### config.mk
export PLATFORM = asap7
export DESIGN_NAME = uart_tx_req_sched
export DESIGN_NICKNAME = d
export VERILOG_FILES = /design/src/rtl/uart_tx_req_sched.sv
export SDC_FILE = /design/constraint.sdc
export NUM_CORES = 1
export LEC_CHECK = 0
export BUFFER_PORTS_ARGS = -buffer_cell BUFx2_ASAP7_75t_R
export CORE_AREA = 1.5 1.5 8.9 9.1
export CORNER = TC
export DETAILED_ROUTE_END_ITERATION = 8
export DIE_AREA = 0 0 10.4 10.6
export PLACE_DENSITY = 0.76
export REMOVE_ABC_BUFFERS = 1
export SLEW_MARGIN = 10
export SYNTH_ARGS = -nofsm -noshare
export SYNTH_HDL_FRONTEND = slang
export SYNTH_SLANG_ARGS = --single-unit
### constraint.sdc
# times in ps, capacitances in fF
create_clock -name sys_clk -period 470 [get_ports sys_clk]
set_input_delay 94 -clock sys_clk [delete_from_list [all_inputs] [get_ports sys_clk]]
set_output_delay 94 -clock sys_clk [all_outputs]
set_load 2 [all_outputs]
### src/rtl/uart_tx_req_sched.sv
// Round-robin scheduler sharing one UART transmitter between N_REQ debounced
// requesters: latches request pulses, grants in rotating order, start/busy handshake.
module uart_tx_req_sched #(
  parameter int unsigned N_REQ   = 4,
  parameter int unsigned DATA_W  = 8,
  parameter int unsigned BUSY_TO = 16
) (
  input  logic                      sys_clk,
  input  logic                      sys_rst_n,
  input  logic [N_REQ-1:0]          req_pulse,
  input  logic [N_REQ*DATA_W-1:0]   req_data,
  input  logic                      tx_busy,
  output logic                      tx_start,
  output logic [DATA_W-1:0]         tx_data,
  output logic [$clog2(N_REQ)-1:0]  grant_id,
  output logic [N_REQ-1:0]          pend,
  output logic [N_REQ-1:0]          ovf,
  output logic                      hs_err,
  input  logic                      err_clr
);

  localparam int unsigned IW = $clog2(N_REQ);
  localparam int unsigned CW = $clog2(BUSY_TO) + 1;
  localparam logic [CW-1:0] CNT_LAST = CW'(BUSY_TO - 1);
  localparam logic [IW-1:0] GID_RST  = IW'(N_REQ - 1);

  typedef enum logic [1:0] {IDLE, WAIT_BUSY, WAIT_DONE} state_t;

  state_t            state, state_n;
  logic [CW-1:0]     cnt, cnt_n;
  logic [IW-1:0]     sel, idx;
  logic              grant, hs_set;
  logic [N_REQ-1:0]  grant_vec;

  // Walk offsets from farthest to nearest so the nearest pending index wins.
  always_comb begin
    sel = grant_id;
    idx = '0;
    for (int unsigned k = N_REQ; k >= 1; k--) begin
      idx = IW'((32'(grant_id) + k) % N_REQ);
      if (pend[idx]) sel = idx;
    end
  end

  always_ff @(posedge sys_clk or negedge sys_rst_n) begin
    if (!sys_rst_n) begin
      state <= IDLE;
      cnt   <= '0;
    end else begin
      state <= state_n;
      cnt   <= cnt_n;
    end
  end

  always_comb begin
    state_n = state;
    cnt_n   = cnt;
    grant   = 1'b0;
    hs_set  = 1'b0;
    unique case (state)
      IDLE: begin
        if (pend != '0 && !tx_busy) begin
          grant   = 1'b1;
          cnt_n   = '0;
          state_n = WAIT_BUSY;
        end
      end
      WAIT_BUSY: begin
        if (tx_busy) begin
          state_n = WAIT_DONE;
        end else if (cnt == CNT_LAST) begin
          hs_set  = 1'b1;
          state_n = IDLE;
        end else begin
          cnt_n = cnt + 1'b1;
        end
      end
      WAIT_DONE: begin
        if (!tx_busy) state_n = IDLE;
      end
      default: state_n = IDLE;
    endcase
  end

  assign grant_vec = grant ? (N_REQ'(1) << sel) : '0;

  // A pulse coinciding with its own grant re-queues rather than overflowing.
  always_ff @(posedge sys_clk or negedge sys_rst_n) begin
    if (!sys_rst_n) begin
      tx_start <= 1'b0;
      tx_data  <= '0;
      grant_id <= GID_RST;
      pend     <= '0;
      ovf      <= '0;
      hs_err   <= 1'b0;
    end else begin
      tx_start <= grant;
      if (grant) begin
        tx_data  <= req_data[sel*DATA_W +: DATA_W];
        grant_id <= sel;
      end
      pend   <= (pend & ~grant_vec) | req_pulse;
      ovf    <= (err_clr ? '0 : ovf) | (req_pulse & pend & ~grant_vec);
      hs_err <= (hs_err & ~err_clr) | hs_set;
    end
  end

endmodule

Yosys cells after proc, flatten, opt, wreduce, memory -nomap -nowiden:

Cells that the tools add are included.

* mux-type cells: 28
* div/mod/pow operators: 0
* reductions and logical operators: 7
* bitwise operators: 9
* multipliers: 0
* add/sub/neg operators: 5
* magnitude comparators: 4
* shift operators: 2
* equal/unequal tests: 8

Operators with widths (number)
* $shiftx A32 B6 Y8: 1
* $mux W2: 8
* $mux W5: 3
* $and A4 B4 Y4: 3
* $lt A2 B3 Y1 const B: 4
* $pmux W5 S2: 1
* $mux W1: 9
* $bmux W1 S2: 4
* $mux W4: 2
* $ne A2 B2 Y1 const B: 4
* $or A4 B4 Y4: 2
* $pmux W2 S3: 1
* $add A5 B1 Y5 const B: 1
* $eq A5 B4 Y1 const B: 1
* $add A2 B1 Y2 const B: 2
* $add A2 B2 Y2 const B: 2
* $not A4 Y4: 1
* $reduce_and A4 Y1: 1
* $reduce_bool A4 Y1: 1
* $shl A1 B2 Y4 const A: 1
* $ne A3 B3 Y1 const B: 1
* $reduce_and A3 Y1: 1
* $eq A2 B1 Y1 const B: 1
* $eq A2 B2 Y1 const B: 1
* other kinds (7): 7

* bits in read-only memories: 0
* logic and storage cells: 71
* memory bits (writable): 0
* bits in registers: 27
* bits of input ports: 40
* memories: 0
* bits in latches: 0

Depth between registers and ports, before layout:

* word-level depth: 12
* mapped depth: 8
* gate-level depth less buffers: 6

Worst setup path before layout:

No wires, ideal clock.

* path kind: flip-flop to flip-flop
* start: register grant_id[0]
* end: register tx_data[4]
* stages on the path, launching flop included: 8
* setup slack: 182.4 ps
* data arrival time: 268.8 ps
* data required time: 451.2 ps
* path through: DFFASRHQNx1 > AND2x2 > AO21x1 > AOI221x1 > BUFx3 > AO21x1 > OA22x2 > OA21x2

* word-level cells in the longest chain between the ends: 8

Ends and longest elaborated chain
* start, declared: line 15 `output logic [$clog2(N_REQ)-1:0] grant_id,`
* start signal, assigned: line 100 `grant_id <= sel;`
* $add A2 B1 Y2: line 40 `idx = IW'((32'(grant_id) + k) % N_REQ);`
* $bmux W1 S2: line 41 `if (pend[idx]) sel = idx;`
* $mux W1 (implied by the code): line 41
* $mux W2 (3 in a row): line 41
* $mux W2 *: line 41
* $shiftx A32 B6 Y8 *: line 99 `tx_data <= req_data[sel*DATA_W +: DATA_W];`
* end signal, assigned: line 99
* end, declared: line 14 `output logic [DATA_W-1:0] tx_data,`

Every way passes the cells marked *; elsewhere a longest branch is shown, timed or not. The select of a mux whose other input is x is not followed.
A chain may end at the register's enable or synchronous reset.

Final worst setup path:

* start: register grant_id[1]
* end: register tx_data[1]

The elaborated chain is that of the path after synthesis.

==> metrics.md <==
| Metric | Value |
|---|---|
| Mapped cell area | roughly 23 sq um |
| CTS tree | done |
| Count leader, synth | DFFASRHQNx1 |
| Setup repair bufs after CTS | 0 |
| Hold Path Class | in -> async |
| Final Cell Area | roughly 30 sq um |
| Max Clk Rate | 2.93 GHz |
| Post-route DRC | 0 |
| Family with the most delay on the worst path | compound AO/OA/AOI/OAI gates |
| ANT nets after route | 0 |
| Post-synth cell types | 30 |
| Post-synth ARST share | 1.00 |
| I/O pin count | 60 |
| Synthesis-to-layout area growth | 29.4% |
| Commonest register cell after synthesis | DFFASRHQNx1 |
| Logic pwr share | 0.583 |
| Overall power | around 0.34 mW |
| # H-tree levels | 1 |
| Util after Layout | 0.559 |
| Synth Warn # | 1 |
| Reg2reg setup slack | approximately 130 ps |
| Crit Path Category | reg -> reg |
| Top cells by count, synth | DFFASRHQNx1, INVx1, AND2x2 |
| M4 routed WL | around 80 um |
| Vias in the first global route | approximately 1700 |
| Worst Setup SP | grant_id[1] |
| Reported max-cap violation count | 0 |
| Switch share | 0.396 |
| Final setup margin | around 130 ps |
| Fin. max-slew vios | 0 |
| Hold slack | between 50 and 60 ps |
| Power Dens Cells | 11500 nW/um^2 |
| Cell Area, Placed | just under 30 sq um |
| M2 wire length | 196 um |
| Routed WL per cell | about 1.6 um |
| Nets@finish | ~290 |
| Synth top area share | 0.443 |
| CP Launch Type | register |
| Final worst-path cycle share | 0.725 |
| Critical-path cell list | AND2x2, AO21x1, AOI221x1, AND2x2, OR4x1, OA211x2 |
| Internal power | between 0.2 and 0.25 mW |
| Area contributors post-synth | DFFASRHQNx1, AND2x2, AO21x1, OA21x2, INVx1 |
| Share of layout cells above drive strength 1 | 0.451 |
| Most used routing layer | M2 |
| Antenna diodes | 0 |
| Worst Skew | ~5.8 ps |
| Flops & latches, synth | 27 |
| # hold bufs at CTS | 0 |
| Syn Area/Cell | 0.135 sq um |
| HPWL after DPL | approximately 400 um |
| FF+latch area | between 10 and 15 sq um |
| Syn Inst Count | approximately 170 |
| Core area | about 54 sq um |
| Setup_tns | 0 ps |
| Total grt overflow | 0 |
| Root Buffer Master | BUFx2 |
| Fin cells | about 300 |
| Reg power frac | 0.312 |
| Leak | ~20 nW |
| Die Area | 110 sq um |
| Multi-input logic area | roughly 11 sq um |
| GRT Resource Usage Total | 0.0559 |
| Row Count | 27 |
| Period minus WS final | around 340 ps |
| Critical path's most frequent cell | AND2x2 |
| Worst-Skew Late Latency | around 52 ps |
| Routed wl M3 | around 210 um |
| Peak VDD IR | approximately 2600 uV |
| Post-CTS Resized | 0 |
| Vias/cell | approximately 6.0 |
| Clock buffer depth | 2 |
| WL final | around 500 um |
| Worst slew pin tran | 171 ps |
| # clock sinks | 27 |
| Clock power frac | 0.105 |
| Die X | around 10 um |
| Gpl congestion | roughly 0.51 |
| P_sw | 0.136 mW |
| Initial drt markers | 16 |
| GRT M4 Usage | 0.0400 |
| Max incr delay on CP | 85 ps |
| Post-Place Worst Slack | around 130 ps |
| Placed insts | 303 |
| Initial Util | 0.432 |
| Die height | approximately 11 um |
| Critical path capture point type | register |
| Reg2reg start | grant_id[1] |
| Fillers | about 310 |
| Pin count of the biggest net entering global routing | 28 |
| Worst path bufs/invs | 0 |
| Hold Fails Final Rpt | 0 |
| Number of buffers created by CTS | 3 |
| Register area share after synthesis | 0.443 |
| Status | finished clean |
| CTS clk-pin slew, worst paths | between 40 and 50 ps |
| Rel. slew slack | 0.466 |
| Global-route wire length before repair | 808 um |
| Arr. time, crit path | approximately 400 ps |
| Max FO, Critical Path | 18 |
| M3 GRT Util | 0.0997 |
| Routing usage on M2 | 0.123 |
| Biggest area consumer among synthesized cells | DFFASRHQNx1 |
| Slowest cell on crit path | DFFASRHQNx1 |
| Port bufs | between 50 and 60 |
| RSZ-0062 raised after global routing | false |
| DR vias | 1829 |
| Setup violators final | 0 |
| Req. time, crit path | roughly 530 ps |
| Initial DRT Pass Iterations | 3 |
[worst register-to-register path, stage delays in order (launching register included)]
cell and delay (ps):
DFFASRHQNx1 85, AND2x2 30, AO21x1 19, AOI221x1 80
AND2x2 56, OR4x1 36, OA211x2 38
[placed cells by master (no fill, tap or decap), types with 4 or more instances in the layout]
cell         count
AND2x2          22
AO21x1          21
AO32x1           6
BUFx2           62
DFFASRHQNx1     27
INVx1           25
NAND2x1          6
OA211x2          4
OA21x2          11
OA22x2           5
OR3x1            8
OR4x1            4
TIEHIx1         27
[power groups by stage]
stage	sequential (mW)	combinational [mW]	clock [mW]
after floorplan	0.108	0.157	0
after global placement	0.109	0.202	0
after detailed placement	0.110	0.202	0
after CTS	0.107	0.202	0.0368
after global routing	0.109	0.212	0.0380
final	0.107	0.200	0.0362
[kinds of logic after synthesis]
group                  Yosys count  synth area share
buffers and inverters           37            0.0908
and+or+nand+nor                 51             0.202
AOI/OAI and AO/OA               55             0.263
other                            1           0.00189
DFF                             27             0.443
[final cells by class]
class,instances,area share
Clock buffer,4,0.0141
Inverter,29,0.0458
Multi-Input combinational cell,106,0.359
Sequential cell,27,0.342
Tap cell,54,0.0526
Tie cell,27,0.0395
Timing Repair Buffer,60,0.147
[per-layer routing]
layer,part of all wire,up-vias
M1,-,723
M2,0.39,968
M3,0.42,120
M4,0.16,18
M5,0.022,0
M6,0,0
M7,0,-
[registers in the layout (all words and copies together) (netlist names)]
register	count
tx_data	8
cnt	5
ovf	4
pend	4
grant_id	2
state	2
hs_err	1
tx_start	1
[final timing paths]
| kind | cells after the start | endpoint |
|---|---|---|
| setup / recovery | 6 | tx_data[1] |
| setup reg to reg | 6 | tx_data[1] |
| min in group sys_clk | 2 | pend[0] |
| max in group asynchronous | 1 | grant_id[1] |
| hold / removal | 1 | pend[0] |
| hold reg to reg | 1 | cnt[2] |
Note: power is estimated with default switching activity, not from simulation.
